`src/rtl/bcd_serial_addsub_pkg.sv`:
```
// Shared types and constants for the digit-serial packed-BCD adder/subtractor.
package bcd_serial_addsub_pkg;

  typedef enum logic [1:0] {
    IDLE = 2'd0,
    RUN  = 2'd1,
    DONE = 2'd2
  } state_t;

  localparam logic [3:0] BCD_NINE = 4'd9;
  localparam logic [4:0] BCD_ADJ  = 5'd6;

  // Index counter needs at least one bit even for a single-digit build.
  function automatic int idx_width(input int digits);
    return (digits > 1) ? $clog2(digits) : 1;
  endfunction

  function automatic logic bcd_bad(input logic [3:0] d);
    return d > BCD_NINE;
  endfunction

endpackage

```
`src/rtl/bcd_digit_cell.sv`:
```
// One decimal digit of add or nine's-complement subtract with +6 correction.
// Purely combinational; carry in/out are decimal carries.
module bcd_digit_cell
  import bcd_serial_addsub_pkg::*;
(
  input  logic [3:0] a,
  input  logic [3:0] b,
  input  logic       cin,
  input  logic       sub,
  output logic [3:0] s,
  output logic       cout,
  output logic       bad
);

  logic [3:0] bop;
  logic [4:0] t;

  always_comb begin
    bop  = sub ? (BCD_NINE - b) : b;
    t    = {1'b0, a} + {1'b0, bop} + {4'b0, cin};
    s    = t[3:0];
    cout = 1'b0;
    if (t > 5'd9) begin
      s    = t[3:0] + BCD_ADJ[3:0];
      cout = 1'b1;
    end
    bad = bcd_bad(a) | bcd_bad(b);
  end

endmodule

```
`src/rtl/bcd_serial_addsub.sv`:
```
// Packed-BCD add/subtract, one digit per clock LSD first; done pulses DIGITS cycles after start.
// start is honoured only in IDLE; results hold until the next accepted start.
module bcd_serial_addsub
  import bcd_serial_addsub_pkg::*;
#(
  parameter int DIGITS = 4
) (
  input  logic                clk,
  input  logic                rst,
  input  logic                start_in,
  input  logic                sub_in,
  input  logic [4*DIGITS-1:0] a_in,
  input  logic [4*DIGITS-1:0] b_in,
  input  logic                c_in,
  output logic [4*DIGITS-1:0] s_out,
  output logic                c_out,
  output logic                busy_out,
  output logic                done_out,
  output logic                err_out
);

  localparam int             IW   = idx_width(DIGITS);
  localparam logic [IW-1:0] LAST = IW'(DIGITS - 1);

  state_t              state;
  logic [IW-1:0]       idx;
  logic [4*DIGITS-1:0] a_q, b_q;
  logic                sub_q, carry_q, err_q;
  logic                cap_err;
  logic [3:0]          cell_s;
  logic                cell_cout, cell_bad;

  always_comb begin
    cap_err = 1'b0;
    for (int i = 0; i < DIGITS; i++)
      cap_err = cap_err | bcd_bad(a_in[4*i +: 4]) | bcd_bad(b_in[4*i +: 4]);
  end

  bcd_digit_cell u_cell (
    .a    (a_q[idx*4 +: 4]),
    .b    (b_q[idx*4 +: 4]),
    .cin  (carry_q),
    .sub  (sub_q),
    .s    (cell_s),
    .cout (cell_cout),
    .bad  (cell_bad)
  );

  always_ff @(posedge clk or posedge rst) begin
    if (rst) begin
      state    <= IDLE;
      idx      <= '0;
      a_q      <= '0;
      b_q      <= '0;
      sub_q    <= 1'b0;
      carry_q  <= 1'b0;
      err_q    <= 1'b0;
      s_out    <= '0;
      c_out    <= 1'b0;
      busy_out <= 1'b0;
      done_out <= 1'b0;
      err_out  <= 1'b0;
    end else begin
      done_out <= 1'b0;
      case (state)
        IDLE: begin
          if (start_in) begin
            a_q      <= a_in;
            b_q      <= b_in;
            sub_q    <= sub_in;
            // Subtraction runs as A + nines(B) + 1, so a borrow-in removes the +1.
            carry_q  <= c_in ^ sub_in;
            idx      <= '0;
            err_q    <= cap_err;
            s_out    <= '0;
            busy_out <= 1'b1;
            state    <= RUN;
          end
        end
        RUN: begin
          s_out[idx*4 +: 4] <= cell_s;
          carry_q           <= cell_cout;
          err_q             <= err_q | cell_bad;
          if (idx == LAST) begin
            idx      <= '0;
            c_out    <= cell_cout;
            err_out  <= err_q | cell_bad;
            busy_out <= 1'b0;
            done_out <= 1'b1;
            state    <= DONE;
          end else begin
            idx <= idx + IW'(1);
          end
        end
        DONE:    state <= IDLE;
        default: state <= IDLE;
      endcase
    end
  end

endmodule

```
`config.mk`:
```
export PLATFORM = asap7
export DESIGN_NAME = bcd_serial_addsub
export DESIGN_NICKNAME = d
export VERILOG_FILES = /design/src/rtl/bcd_serial_addsub_pkg.sv /design/src/rtl/bcd_digit_cell.sv /design/src/rtl/bcd_serial_addsub.sv
export SDC_FILE = /design/constraint.sdc
export NUM_CORES = 1
export LEC_CHECK = 0
export ABC_AREA = 1
export BUFFER_PORTS_ARGS = -buffer_cell BUFx2_ASAP7_75t_R
export CAP_MARGIN = 30
export CORE_MARGIN = 0.75
export CORE_UTILIZATION = 40
export CORNER = WC
export CTS_CLUSTER_DIAMETER = 25
export DETAILED_ROUTE_END_ITERATION = 12
export PLACE_DENSITY_LB_ADDON = 0.08
export SETUP_SLACK_MARGIN = 40.0
export SYNTH_ARGS = -nofsm -noshare
export SYNTH_HDL_FRONTEND = slang
export SYNTH_HIERARCHICAL = 1
export SYNTH_MINIMUM_KEEP_SIZE = 0
export SYNTH_SLANG_ARGS = --single-unit
```
`constraint.sdc`:
```
# times in ps, capacitances in fF
create_clock -name clk -period 1090 [get_ports clk]
set_input_delay 54.5 -clock clk [delete_from_list [all_inputs] [get_ports clk]]
set_output_delay 54.5 -clock clk [all_outputs]
set_load 5 [all_outputs]
```
==> results of run 1 <==
## worst min-delay path: stages
cell,delay (ps)
BUFx2_ASAP7_75t_R,23
BUFx2_ASAP7_75t_R,29
INVx3_ASAP7_75t_R,46
## final cells by class
class                   instances  area (um^2)
well taps                      80         2.33
flip-flops and latches         59         22.4
repair buffers                 94         6.90
multi-input cells             193         21.2
clock buffers                  15         1.85
fillers                       677         58.2
inverters                      62         2.96
tie cells                      59         2.58
## final timing paths
| kind | depth (start not counted) | startpoint | to | slack, ps |
|---|---|---|---|---|
| min reg2reg | 1 | s_out[4] | s_out[4] | 84 |
| min | 3 | rst | a_q[2] | 16 |
| max | 13 | idx[1] | s_out[2] | 180 |
| min in group clk | 3 | a_in[8] | a_q[8] | 20 |
| max reg2reg | 13 | idx[1] | s_out[2] | 180 |
| max in group asynchronous | 4 | rst | state[1] | 886 |
## synth_stat cells
cell type                 n
AND2x2_ASAP7_75t_R        2
AND2x4_ASAP7_75t_R        1
AND3x1_ASAP7_75t_R        9
AO21x1_ASAP7_75t_R       40
AO21x2_ASAP7_75t_R        1
AO221x1_ASAP7_75t_R       8
AO22x1_ASAP7_75t_R        1
AO22x2_ASAP7_75t_R        4
AOI211x1_ASAP7_75t_R      1
AOI21x1_ASAP7_75t_R      10
AOI221x1_ASAP7_75t_R      1
BUFx12f_ASAP7_75t_R       3
BUFx2_ASAP7_75t_R         6
BUFx4f_ASAP7_75t_R        1
BUFx6f_ASAP7_75t_R        3
DFFASRHQNx1_ASAP7_75t_R  59
FAx1_ASAP7_75t_R          3
INVx1_ASAP7_75t_R        56
INVx2_ASAP7_75t_R         4
INVx5_ASAP7_75t_R         1
INVx8_ASAP7_75t_R         1
MAJx2_ASAP7_75t_R         1
NAND2x1_ASAP7_75t_R      14
NAND2x2_ASAP7_75t_R      10
NAND3x1_ASAP7_75t_R       1
NOR2x1_ASAP7_75t_R       42
NOR2x2_ASAP7_75t_R        4
OA21x2_ASAP7_75t_R        5
OAI21x1_ASAP7_75t_R      16
OAI22x1_ASAP7_75t_R      12
OR2x2_ASAP7_75t_R         1
TIEHIx1_ASAP7_75t_R       1
XOR2x1_ASAP7_75t_R        1
XOR2x2_ASAP7_75t_R        5
## routing by layer
| metal | part of all wire (%) | wire (um) | track usage (%) | vias to the layer above |
|---|---|---|---|---|
| M2 | 41 | 369 | 17.7 | 1777 |
| M4 | 6.2 | 56 | 2.33 | 32 |
| M3 | 50 | 449 | 15.3 | 128 |
| M1 | - | - | - | 1289 |
| M5 | 2.6 | 23 | 2.30 | 0 |
| M7 | 0 | 0 | 0 | - |
| M6 | 0 | 0 | 0 | 0 |
## cell families (layout without fill, tap and decap cells)
| group | count (synthesis) | in the layout |
|---|---|---|
| AOI/OAI and AO/OA | 99 | 99 |
| xor gates and xnor gates | 6 | 6 |
| adders and majority gates | 4 | 4 |
| buffers and inverters | 75 | 171 |
| DFF | 59 | 59 |
| other | 1 | 59 |
| and+or+nand+nor | 84 | 84 |
## sequential cells by signal, summed over array words and instances, names as in the netlist
register and cells:
a_q 16, b_q 16, s_out 16, idx 2, state 2, busy_out 1, c_out 1, carry_q 1
done_out 1, err_out 1, err_q 1, sub_q 1
## stage by stage
step	setup slack, ps	utilization [%]	hold WS, ps	cells	area [um^2]
finish	180	50.8	15.9	562	60.2
detailed placement	180	47.2	84.7	513	55.8
global route	142	50.8	13.1	562	60.2
global placement	202	47.2	85.2	513	55.8
floorplan	278	-	65.1	386	50.8
CTS	177	50.8	0.165	561	60.1
## repair_timing
item	in CTS	in global routing
hold buffers	33	1
endpoints found under the setup margin	0	0
endpoints found under the hold margin	59	1
resized for setup	0	0
==> report_table.html, run 1 <==
<table>
<tr><th>Metric</th><th>Value</th></tr>
<tr><th colspan="2">Placement</th></tr>
<tr><td>Port buffer count</td><td>56</td></tr>
<tr><td>RePlAce Congestion</td><td>0.547</td></tr>
<tr><td>DP Wirelength</td><td>686 um</td></tr>
<tr><th colspan="2">Worst setup path</th></tr>
<tr><td>Data required, critical path</td><td>1143 ps</td></tr>
<tr><td>Cells along the critical path</td><td>BUFx2 -&gt; AND3x1 -&gt; AO221x1 -&gt; AND2x4 -&gt; OAI21x1 -&gt; AND2x2 -&gt; INVx1 -&gt; OA21x2 -&gt; FAx1 -&gt; AOI221x1 -&gt; AOI21x1 -&gt; INVx1 -&gt; OAI22x1</td></tr>
<tr><td>Crit-path max cell delay</td><td>170 ps</td></tr>
<tr><td>Data arrival time of the worst path</td><td>963 ps</td></tr>
<tr><td>Critical Path Fanout Max</td><td>11</td></tr>
<tr><td>Startpoint kind of the worst setup timing path</td><td>flip-flop</td></tr>
<tr><td>Crit-path leading delay family</td><td>compound AO/OA/AOI/OAI gates</td></tr>
<tr><td>Crit path buf inv count</td><td>3</td></tr>
<tr><td>Cell type of the slowest stage on the worst timing path</td><td>FAx1_ASAP7_75t_R</td></tr>
<tr><td>Critical setup path kind</td><td>flip-flop to flip-flop</td></tr>
<tr><td>CP dominant cell by count</td><td>INVx1_ASAP7_75t_R</td></tr>
<tr><td>Sort of element at the end of the critical path</td><td>flip-flop</td></tr>
<tr><th colspan="2">GRT</th></tr>
<tr><td>Global-route wire length before repair</td><td>1490 um</td></tr>
<tr><td>Sum of overflow across all layers after global routing</td><td>0</td></tr>
<tr><td>Total routing usage reported by global routing</td><td>7.66%</td></tr>
<tr><td>Largest net degree at the start of global routing</td><td>72</td></tr>
<tr><td>Number of global-route vias before repair</td><td>3151</td></tr>
<tr><th colspan="2">Logic synthesis</th></tr>
<tr><td>Top cells by area in the synthesized netlist</td><td>DFFASRHQNx1_ASAP7_75t_R (46%), NOR2x1_ASAP7_75t_R (7.6%), AO21x1_ASAP7_75t_R (7.2%), INVx1_ASAP7_75t_R (5.1%), OAI21x1_ASAP7_75t_R (3.9%)</td></tr>
<tr><td>Compound-gate portion of the synthesized area</td><td>23.1%</td></tr>
<tr><td>Synthesized-area fraction occupied by and/or/nand/nor cells</td><td>17.2%</td></tr>
<tr><td>Largest family of logic cells by synthesized area</td><td>compound AO/OA/AOI/OAI gates</td></tr>
<tr><td>Syn Area/Cell</td><td>0.147 um^2</td></tr>
<tr><td>Post-synthesis share of cell area spent on xor and xnor gates</td><td>2.02%</td></tr>
<tr><td>Number of synthesized register bits</td><td>59</td></tr>
<tr><td>Area fraction of the dominant cell type after synthesis</td><td>46.3%</td></tr>
<tr><td>Share of synthesized cell area in full adder, half adder and majority cells</td><td>1.54%</td></tr>
<tr><td>Count of mapped cells out of synthesis</td><td>328</td></tr>
<tr><td>Portion of the post-synthesis area used by sequential elements</td><td>46.3%</td></tr>
<tr><td>Library cells used by synthesis</td><td>34</td></tr>
<tr><td>Library cell with the largest summed area after synthesis</td><td>DFFASRHQNx1_ASAP7_75t_R</td></tr>
<tr><td>Post-Syn Area</td><td>48.3 um^2</td></tr>
<tr><td>Warning count from the yosys run</td><td>33</td></tr>
<tr><th colspan="2">Detailed routing</th></tr>
<tr><td>Post-DR vias/cell</td><td>5.74</td></tr>
<tr><td>Number of DRC markers in iteration 0</td><td>94</td></tr>
<tr><td>Wire length per cell after detailed routing</td><td>1.60 um</td></tr>
<tr><td>DR vias</td><td>3226</td></tr>
<tr><td>Post-DRT Antenna Nets</td><td>0</td></tr>
<tr><td>Number of remaining DRC errors</td><td>0</td></tr>
<tr><td>Detailed Route WL</td><td>899 um</td></tr>
<tr><td>Initial DRT Pass Iterations</td><td>3</td></tr>
<tr><th colspan="2">Clock tree</th></tr>
<tr><td>Clock latency on the worst-skew pair</td><td>88 ps</td></tr>
<tr><td>Post-CTS setup-driven buffer insertion count</td><td>0</td></tr>
<tr><td>Total clock sinks</td><td>59</td></tr>
<tr><td>Largest buffer count on any clock path</td><td>2</td></tr>
<tr><td>Number of H-tree levels</td><td>3</td></tr>
<tr><td>Root buffer selected by CTS</td><td>BUFx4_ASAP7_75t_R</td></tr>
<tr><td>TritonCTS clock tree</td><td>done</td></tr>
<tr><td>Number of buffers added by the clock tree synthesis step</td><td>9</td></tr>
<tr><td>Clock Pin Slew Worst Setup and Hold Paths</td><td>29 ps</td></tr>
<tr><th colspan="2">Layout</th></tr>
<tr><td>Final layout net count</td><td>518</td></tr>
<tr><td>Ratio of cells with drive above 1 in the final layout</td><td>31.1%</td></tr>
<tr><td>N_diodes</td><td>0</td></tr>
<tr><td>Most frequent cells in the layout</td><td>BUFx2_ASAP7_75t_R (95), DFFASRHQNx1_ASAP7_75t_R (59), TIEHIx1_ASAP7_75t_R (59), INVx1_ASAP7_75t_R (55), NOR2x1_ASAP7_75t_R (42)</td></tr>
<tr><td>Most common cell after layout, fill and taps aside</td><td>BUFx2_ASAP7_75t_R</td></tr>
<tr><td>Synth-to-layout area growth</td><td>24.6%</td></tr>
<tr><th colspan="2">Die</th></tr>
<tr><td>Die area</td><td>156 um^2</td></tr>
<tr><td>Placeable core region</td><td>118 um^2</td></tr>
<tr><td>Initial Util</td><td>40.8%</td></tr>
<tr><td>Number of top-level pins</td><td>57</td></tr>
<tr><td>Standard-cell rows</td><td>40</td></tr>
<tr><td>Overall die height</td><td>12.5 um</td></tr>
<tr><td>Die outline width</td><td>12.5 um</td></tr>
<tr><th colspan="2">STA</th></tr>
<tr><td>Headroom to the max-slew limit</td><td>23.0%</td></tr>
<tr><td>Count of final setup violators</td><td>0</td></tr>
<tr><td>Unrepaired setup endpoints after global routing</td><td>no</td></tr>
<tr><td>Fmax</td><td>1.10 GHz</td></tr>
<tr><td>Fraction of the cycle the final worst path needs</td><td>83.5%</td></tr>
<tr><td>Post-route clock skew</td><td>5.60 ps</td></tr>
<tr><td>Min Clock Period, post-route</td><td>910 ps</td></tr>
<tr><td>Final max-slew violation count</td><td>0</td></tr>
<tr><td>Accumulated negative setup slack</td><td>0 ps</td></tr>
<tr><td>Transition at the pin with the smallest max-transition slack</td><td>246 ps</td></tr>
<tr><td>Total count of hold-check failures in the final report</td><td>0</td></tr>
<tr><th colspan="2">Status</th></tr>
<tr><td>Result of the run</td><td>complete, no violations</td></tr>
<tr><th colspan="2">Job</th></tr>
<tr><td>Maximum Capacitance Violations</td><td>0</td></tr>
<tr><th colspan="2">Worst hold path</th></tr>
<tr><td>Type of the most critical hold path</td><td>primary input to async pin</td></tr>
</table>
Power of run 1 is not shown: default switching activity piles up to over one toggle a cycle in this logic, so the estimate is an artifact.
==> inputs of run 2 (changes only) <==
==> constraint.sdc (replaced) <==
# times in ps, capacitances in fF
create_clock -name clk -period 950 [get_ports clk]
set_input_delay 47.5 -clock clk [delete_from_list [all_inputs] [get_ports clk]]
set_output_delay 47.5 -clock clk [all_outputs]
set_load 5 [all_outputs]
==> run 2 against run 1 <==
  * Non-clock buffer count grew 2
  * Die area unchanged
  * Via count is 2.1% higher
  * Flip-flop and latch count unchanged
  * Sequential share of layout area is 0.16 points lower
  * Global-route usage rose by 0.12 points
  * Highest routed layer unchanged
==> report_table.html, run 2 (synthesized netlist as in run 1, its figures left out) <==
<table>
<tr><th>Metric</th><th>Value</th></tr>
<tr><th colspan="2">STA</th></tr>
<tr><td>Count of final setup violators</td><td>0 (unchanged)</td></tr>
<tr><td>Post-route clock skew</td><td>5.69 ps (+0.0823 ps)</td></tr>
<tr><td>Fmax</td><td>1.19 GHz (+8.3%)</td></tr>
<tr><td>Min Clock Period, post-route</td><td>840 ps (-70.1 ps)</td></tr>
<tr><td>Accumulated negative setup slack</td><td>0 ps (unchanged)</td></tr>
<tr><td>Fraction of the cycle the final worst path needs</td><td>88.4% (+4.9 points)</td></tr>
<tr><td>Total count of hold-check failures in the final report</td><td>0 (unchanged)</td></tr>
<tr><td>Worst Hold Margin</td><td>9.51 ps (-6.44 ps)</td></tr>
<tr><td>Headroom to the max-slew limit</td><td>34.2% (+11 points)</td></tr>
<tr><td>Final max-slew violation count</td><td>0 (unchanged)</td></tr>
<tr><td>Transition at the pin with the smallest max-transition slack</td><td>211 ps (-35.7 ps)</td></tr>
<tr><td>Unrepaired setup endpoints after global routing</td><td>no</td></tr>
<tr><th colspan="2">Clock tree</th></tr>
<tr><td>Largest buffer count on any clock path</td><td>2 (unchanged)</td></tr>
<tr><td>Root buffer selected by CTS</td><td>BUFx4_ASAP7_75t_R</td></tr>
<tr><td>Clock Pin Slew Worst Setup and Hold Paths</td><td>29 ps (about the same)</td></tr>
<tr><td>Number of H-tree levels</td><td>3 (unchanged)</td></tr>
<tr><td>Total clock sinks</td><td>59 (unchanged)</td></tr>
<tr><td>Clock latency on the worst-skew pair</td><td>89 ps (about the same)</td></tr>
<tr><td>TritonCTS clock tree</td><td>done</td></tr>
<tr><td>Number of buffers added by the clock tree synthesis step</td><td>9 (unchanged)</td></tr>
<tr><th colspan="2">Worst setup path</th></tr>
<tr><td>R2R setup slack</td><td>110 ps (-70 ps)</td></tr>
<tr><td>Data arrival time of the worst path</td><td>896 ps (-67 ps)</td></tr>
<tr><td>Critical setup path kind</td><td>flip-flop to flip-flop</td></tr>
<tr><td>Data required, critical path</td><td>1006 ps (-137 ps)</td></tr>
<tr><td>Origin of the critical flop-to-flop path</td><td>idx[0]</td></tr>
<tr><td>Destination of the worst register-to-register timing path</td><td>s_out[3]</td></tr>
<tr><td>Critical Path Fanout Max</td><td>10 (-1)</td></tr>
<tr><td>Startpoint kind of the worst setup timing path</td><td>flip-flop</td></tr>
<tr><td>Sort of element at the end of the critical path</td><td>flip-flop</td></tr>
<tr><td>R2R depth</td><td>14 (+1)</td></tr>
<tr><th colspan="2">Die</th></tr>
<tr><td>Placeable core region</td><td>118 um^2 (unchanged)</td></tr>
<tr><td>Number of top-level pins</td><td>57 (unchanged)</td></tr>
<tr><td>Overall die height</td><td>12.5 um (unchanged)</td></tr>
<tr><td>Standard-cell rows</td><td>40 (unchanged)</td></tr>
<tr><td>Die area</td><td>156 um^2 (unchanged)</td></tr>
<tr><td>Die outline width</td><td>12.5 um (unchanged)</td></tr>
<tr><td>Initial Util</td><td>40.8% (unchanged)</td></tr>
<tr><th colspan="2">Detailed routing</th></tr>
<tr><td>Detailed Route WL</td><td>930 um (+3.4%)</td></tr>
<tr><td>Wire length per cell after detailed routing</td><td>1.65 um (+3.1%)</td></tr>
<tr><td>M2 WL</td><td>375 um (+1.6%)</td></tr>
<tr><td>Post-DR vias/cell</td><td>5.84 (+1.7%)</td></tr>
<tr><td>DR vias</td><td>3294 (+2.1%)</td></tr>
<tr><td>Post-DRT Antenna Nets</td><td>0 (unchanged)</td></tr>
<tr><td>Number of DRC markers in iteration 0</td><td>97 (+3.2%)</td></tr>
<tr><td>M4 routed wirelength</td><td>54 um (-3.6%)</td></tr>
<tr><td>Number of remaining DRC errors</td><td>0 (unchanged)</td></tr>
<tr><td>Initial DRT Pass Iterations</td><td>3 (unchanged)</td></tr>
<tr><td>DR WL M3</td><td>483 um (+7.6%)</td></tr>
<tr><th colspan="2">Layout</th></tr>
<tr><td>Final cell utilization of the core</td><td>51.0% (+0.22 points)</td></tr>
<tr><td>Final layout net count</td><td>520 (+0.39%)</td></tr>
<tr><td>Most frequent cells in the layout</td><td>BUFx2_ASAP7_75t_R (95), DFFASRHQNx1_ASAP7_75t_R (59), TIEHIx1_ASAP7_75t_R (59), INVx1_ASAP7_75t_R (55), NOR2x1_ASAP7_75t_R (42)</td></tr>
<tr><td>Cell area after layout</td><td>60.4 um^2 (+0.44%)</td></tr>
<tr><td>N_diodes</td><td>0 (unchanged)</td></tr>
<tr><td>Synth-to-layout area growth</td><td>25.1%</td></tr>
<tr><td>Most common cell after layout, fill and taps aside</td><td>BUFx2_ASAP7_75t_R</td></tr>
<tr><td>Largest registers in the final layout</td><td>a_q x16, b_q x16, s_out x16</td></tr>
<tr><td>Ratio of cells with drive above 1 in the final layout</td><td>31.4% (+0.28 points)</td></tr>
<tr><th colspan="2">Worst hold path</th></tr>
<tr><td>Type of the most critical hold path</td><td>primary input to async pin</td></tr>
<tr><th colspan="2">GRT</th></tr>
<tr><td>Global-route wire length before repair</td><td>1500 um (+1.2%)</td></tr>
<tr><td>Largest net degree at the start of global routing</td><td>72 (unchanged)</td></tr>
<tr><td>Number of global-route vias before repair</td><td>3073 (-2.5%)</td></tr>
<tr><td>Total routing usage reported by global routing</td><td>7.78% (+0.12 points)</td></tr>
<tr><td>Sum of overflow across all layers after global routing</td><td>0 (unchanged)</td></tr>
<tr><th colspan="2">Placement</th></tr>
<tr><td>RePlAce Congestion</td><td>0.552 (+0.97%)</td></tr>
<tr><td>Placed standard-cell area</td><td>55.9 um^2 (about the same)</td></tr>
<tr><td>DP Wirelength</td><td>697 um (+1.6%)</td></tr>
<tr><td>Port buffer count</td><td>56 (unchanged)</td></tr>
<tr><th colspan="2">Job</th></tr>
<tr><td>Maximum Capacitance Violations</td><td>0 (unchanged)</td></tr>
<tr><th colspan="2">Status</th></tr>
<tr><td>Result of the run</td><td>complete, no violations</td></tr>
</table>
[run 2: changes by cell type in the layout (fill, tap and decap cells not counted), sizes merged]
cell  before  now
BUF      109  111
[run 2: repair_timing]
| action | in CTS | in global routing |
|---|---|---|
| endpoints found under the hold margin | 61 | 0 |
| endpoints found under the setup margin | 0 | 6 |
| resized for setup | 0 | 0 |
| hold buffers | 34 | 0 |
| setup buffers | 0 | 2 |
[run 2: critical path, stage by stage, from the launching register on]
cell                     delay, ps
DFFASRHQNx1_ASAP7_75t_R        159
BUFx2_ASAP7_75t_R               81
AND3x1_ASAP7_75t_R              35
AO221x1_ASAP7_75t_R             49
XOR2x2_ASAP7_75t_R              54
FAx1_ASAP7_75t_R                35
MAJx2_ASAP7_75t_R               54
OA21x2_ASAP7_75t_R              40
FAx1_ASAP7_75t_R               113
BUFx3_ASAP7_75t_R               49
BUFx2_ASAP7_75t_R               35
OAI21x1_ASAP7_75t_R             12
OA21x2_ASAP7_75t_R              39
INVx1_ASAP7_75t_R               28
OAI22x1_ASAP7_75t_R             24
[run 2: final cells by class]
cell class,instances,area [um^2]
Tap cell,80,2.33
Timing Repair Buffer,96,7.09
Multi-Input combinational cell,193,21.2
Sequential cell,59,22.4
Inverter,62,2.96
Fill cell,641,58.0
Clock buffer,15,1.92
Tie cell,59,2.58
[run 2: worst max path at each step]
stage | startpoint | cells past startpoint | slack, ps | endpoint
after floorplan | idx[1] | 14 | 138 | s_out[10]
after global placement | idx[0] | 12 | 78 | s_out[6]
after detailed placement | idx[0] | 12 | 61 | s_out[2]
after CTS | idx[0] | 12 | 59 | s_out[10]
after global routing | idx[0] | 14 | 85 | s_out[3]
final | idx[0] | 14 | 110 | s_out[3]
[run 2: routing by layer]
metal	GRT usage (%)	vias up	share of wire, %
M7	0	-	0
M6	0	0	0
M5	2.11	0	1.8
M4	2.15	27	5.8
M3	15.7	135	52
M2	18.1	1839	40
M1	-	1293	-
[run 2: per-stage QoR]
| step | worst slack (ps) | instances |
|---|---|---|
| after floorplan | 138 | 386 |
| after CTS | 59.4 | 562 |
| after detailed placement | 60.8 | 513 |
| after global placement | 77.6 | 513 |
| final | 110 | 564 |
| after global routing | 84.8 | 564 |
Power of run 2 is left out for the same reason.
==> inputs of run 3 (changes only) <==
--- a/config.mk
+++ b/config.mk
@@ -9,7 +9,7 @@
 export BUFFER_PORTS_ARGS = -buffer_cell BUFx2_ASAP7_75t_R
 export CAP_MARGIN = 30
 export CORE_MARGIN = 0.75
-export CORE_UTILIZATION = 40
+export CORE_UTILIZATION = 55
 export CORNER = WC
 export CTS_CLUSTER_DIAMETER = 25
 export DETAILED_ROUTE_END_ITERATION = 12
==> run 3 against run 2 <==
  * Final area grew 1.9%
  * Non-clock buffer count up 28
  * Flip-flop and latch count did not move
  * Core utilization up 21 points
  * Highest routed layer is now M6
==> report_table.html, run 3 (synthesized netlist as in run 1, its figures left out) <==
<table>
<tr><th>Metric</th><th>Value</th></tr>
<tr><th colspan="2">Worst hold path</th></tr>
<tr><td>Type of the most critical hold path</td><td>primary input to async pin</td></tr>
<tr><th colspan="2">STA</th></tr>
<tr><td>Transition at the pin with the smallest max-transition slack</td><td>285 ps (+74.2 ps)</td></tr>
<tr><td>Min Clock Period, post-route</td><td>812 ps (-27.9 ps)</td></tr>
<tr><td>Accumulated negative setup slack</td><td>0 ps (unchanged)</td></tr>
<tr><td>Headroom to the max-slew limit</td><td>11.0% (-23 points)</td></tr>
<tr><td>Post-route clock skew</td><td>9.27 ps (+3.58 ps)</td></tr>
<tr><td>Count of final setup violators</td><td>0 (unchanged)</td></tr>
<tr><td>Unrepaired setup endpoints after global routing</td><td>no</td></tr>
<tr><td>Final max-slew violation count</td><td>0 (unchanged)</td></tr>
<tr><td>Fmax</td><td>1.23 GHz (+3.4%)</td></tr>
<tr><td>Total count of hold-check failures in the final report</td><td>0 (unchanged)</td></tr>
<tr><td>Fraction of the cycle the final worst path needs</td><td>85.5% (-2.9 points)</td></tr>
<tr><th colspan="2">Detailed routing</th></tr>
<tr><td>Post-DR vias/cell</td><td>5.91 (+1.1%)</td></tr>
<tr><td>Number of remaining DRC errors</td><td>0 (unchanged)</td></tr>
<tr><td>Post-DRT Antenna Nets</td><td>0 (unchanged)</td></tr>
<tr><td>DR vias</td><td>3431 (+4.2%)</td></tr>
<tr><td>Detailed Route WL</td><td>917 um (-1.4%)</td></tr>
<tr><td>Wire length per cell after detailed routing</td><td>1.58 um (-4.3%)</td></tr>
<tr><td>Number of DRC markers in iteration 0</td><td>82 (-15%)</td></tr>
<tr><td>M4 routed wirelength</td><td>60 um (+11%)</td></tr>
<tr><td>M2 WL</td><td>347 um (-7.5%)</td></tr>
<tr><td>Initial DRT Pass Iterations</td><td>4 (+1)</td></tr>
<tr><td>DR WL M3</td><td>454 um (-6.0%)</td></tr>
<tr><th colspan="2">Die</th></tr>
<tr><td>Die outline width</td><td>10.9 um (-13%)</td></tr>
<tr><td>Number of top-level pins</td><td>57 (unchanged)</td></tr>
<tr><td>Initial Util</td><td>56.3% (+16 points)</td></tr>
<tr><td>Standard-cell rows</td><td>34 (-15%)</td></tr>
<tr><td>Die area</td><td>118 um^2 (-24%)</td></tr>
<tr><td>Placeable core region</td><td>85.8 um^2 (-28%)</td></tr>
<tr><td>Overall die height</td><td>10.9 um (-13%)</td></tr>
<tr><th colspan="2">Clock tree</th></tr>
<tr><td>TritonCTS clock tree</td><td>done</td></tr>
<tr><td>Clock Pin Slew Worst Setup and Hold Paths</td><td>46 ps (+17 ps)</td></tr>
<tr><td>Clock latency on the worst-skew pair</td><td>95 ps (+6 ps)</td></tr>
<tr><td>Number of buffers added by the clock tree synthesis step</td><td>9 (unchanged)</td></tr>
<tr><td>Total clock sinks</td><td>59 (unchanged)</td></tr>
<tr><td>Largest buffer count on any clock path</td><td>2 (unchanged)</td></tr>
<tr><td>Number of H-tree levels</td><td>3 (unchanged)</td></tr>
<tr><td>Number of gates resized after cts</td><td>0 (unchanged)</td></tr>
<tr><td>Root buffer selected by CTS</td><td>BUFx2_ASAP7_75t_R</td></tr>
<tr><th colspan="2">Status</th></tr>
<tr><td>Result of the run</td><td>complete, no violations</td></tr>
<tr><th colspan="2">Worst setup path</th></tr>
<tr><td>Crit-path leading delay family</td><td>compound AO/OA/AOI/OAI gates</td></tr>
<tr><td>Data arrival time of the worst path</td><td>874 ps (-22 ps)</td></tr>
<tr><td>Startpoint kind of the worst setup timing path</td><td>flip-flop</td></tr>
<tr><td>Sort of element at the end of the critical path</td><td>flip-flop</td></tr>
<tr><td>Cell type of the slowest stage on the worst timing path</td><td>DFFASRHQNx1_ASAP7_75t_R</td></tr>
<tr><td>Critical setup path kind</td><td>flip-flop to flip-flop</td></tr>
<tr><td>Critical Path Fanout Max</td><td>10 (unchanged)</td></tr>
<tr><td>Data required, critical path</td><td>1012 ps (+6 ps)</td></tr>
<tr><td>Crit-path max cell delay</td><td>172 ps (+13 ps)</td></tr>
<tr><td>Cells along the critical path</td><td>INVx8 -&gt; NOR2x2 -&gt; AO221x1 -&gt; AND2x4 -&gt; OAI21x1 -&gt; AND2x2 -&gt; INVx1 -&gt; OA21x2 -&gt; FAx1 -&gt; BUFx3 -&gt; BUFx2 -&gt; OAI21x1 -&gt; OA21x2 -&gt; INVx1 -&gt; OAI22x1</td></tr>
<tr><td>Crit path buf inv count</td><td>5 (+1)</td></tr>
<tr><th colspan="2">Placement</th></tr>
<tr><td>RePlAce Congestion</td><td>0.580 (+5.0%)</td></tr>
<tr><td>DP Wirelength</td><td>651 um (-6.5%)</td></tr>
<tr><td>Port buffer count</td><td>56 (unchanged)</td></tr>
<tr><th colspan="2">Layout</th></tr>
<tr><td>Largest registers in the final layout</td><td>a_q x16, b_q x16, s_out x16</td></tr>
<tr><td>Final layout net count</td><td>548 (+5.4%)</td></tr>
<tr><td>Most common cell after layout, fill and taps aside</td><td>BUFx2_ASAP7_75t_R</td></tr>
<tr><td>N_diodes</td><td>0 (unchanged)</td></tr>
<tr><td>Synth-to-layout area growth</td><td>27.5%</td></tr>
<tr><td>Ratio of cells with drive above 1 in the final layout</td><td>35.3% (+3.9 points)</td></tr>
<tr><td>Most frequent cells in the layout</td><td>BUFx2_ASAP7_75t_R (134), DFFASRHQNx1_ASAP7_75t_R (59), TIEHIx1_ASAP7_75t_R (59), INVx1_ASAP7_75t_R (55), NOR2x1_ASAP7_75t_R (42)</td></tr>
<tr><th colspan="2">Job</th></tr>
<tr><td>Maximum Capacitance Violations</td><td>0 (unchanged)</td></tr>
<tr><th colspan="2">GRT</th></tr>
<tr><td>Number of global-route vias before repair</td><td>3243 (+5.5%)</td></tr>
<tr><td>Largest net degree at the start of global routing</td><td>60 (-17%)</td></tr>
<tr><td>Sum of overflow across all layers after global routing</td><td>0 (unchanged)</td></tr>
<tr><td>Global-route wire length before repair</td><td>1480 um (-1.9%)</td></tr>
<tr><td>Total routing usage reported by global routing</td><td>9.55% (+1.8 points)</td></tr>
</table>
-- run 3: cell types whose count changed in the layout (fill, tap and decap cells not counted), sizes merged --
| cell | delta |
|---|---|
| INV | +3 |
| BUF | +26 |
-- run 3: path summary, 6_finish.rpt --
kind,depth (start not counted),slack (ps),start,endpoint
max,15,138,idx[1],s_out[7]
min in group clk,3,7,b_in[5],b_q[5]
min,2,3,rst,a_q[0]
max in group asynchronous,2,861,rst,b_q[4]
max reg2reg,15,138,idx[1],s_out[7]
min reg2reg,1,84,s_out[0],s_out[0]
-- run 3: final cells by class --
class,count,area [um^2]
Clock buffer,13,1.21
Timing Repair Buffer,124,9.05
Fill cell,461,24.2
Inverter,62,2.96
Tap cell,68,1.98
Sequential cell,59,22.4
Clock inverter,3,0.233
Multi-Input combinational cell,193,21.2
Tie cell,59,2.58
-- run 3: what timing repair did --
| item | 4_1_cts | 5_1_grt |
|---|---|---|
| setup buffers | 0 | 2 |
| hold endpoints to repair | 33 | 28 |
| setup endpoints to repair | 0 | 3 |
| hold buffers | 34 | 27 |
-- run 3: metrics by stage --
| step | utilization, % | cells | setup slack [ps] | hold slack (ps) | instance area [um^2] |
|---|---|---|---|---|---|
| after detailed placement | 64.7 | 502 | 86.6 | 84.4 | 55.5 |
| final | 71.8 | 581 | 138 | 2.58 | 61.6 |
| after floorplan | - | 386 | 138 | 58.1 | 50.8 |
| after global routing | 71.8 | 581 | 116 | -0.529 | 61.6 |
| after CTS | 69.3 | 552 | 80.3 | 0.807 | 59.4 |
| after global placement | 64.7 | 502 | 100 | 83.7 | 55.5 |
-- run 3: per-layer routing --
| metal | global-route usage (%) | vias to the layer above | part of all wire (%) |
|---|---|---|---|
| M7 | 0 | - | 0 |
| M6 | 0 | 0 | 0.33 |
| M5 | 3.90 | 4 | 5.5 |
| M4 | 2.48 | 51 | 6.5 |
| M3 | 18.4 | 175 | 50 |
| M2 | 22.2 | 1851 | 38 |
| M1 | - | 1350 | - |
-- run 3: worst register-to-register path, stage by stage, from the launching register on --
cell and delay [ps]:
DFFASRHQNx1_ASAP7_75t_R 172, INVx8_ASAP7_75t_R 34, NOR2x2_ASAP7_75t_R 36, AO221x1_ASAP7_75t_R 87, AND2x4_ASAP7_75t_R 47, OAI21x1_ASAP7_75t_R 28, AND2x2_ASAP7_75t_R 42, INVx1_ASAP7_75t_R 13
OA21x2_ASAP7_75t_R 28, FAx1_ASAP7_75t_R 107, BUFx3_ASAP7_75t_R 46, BUFx2_ASAP7_75t_R 34, OAI21x1_ASAP7_75t_R 11, OA21x2_ASAP7_75t_R 39, INVx1_ASAP7_75t_R 29, OAI22x1_ASAP7_75t_R 26
Power of run 3 is left out for the same reason.
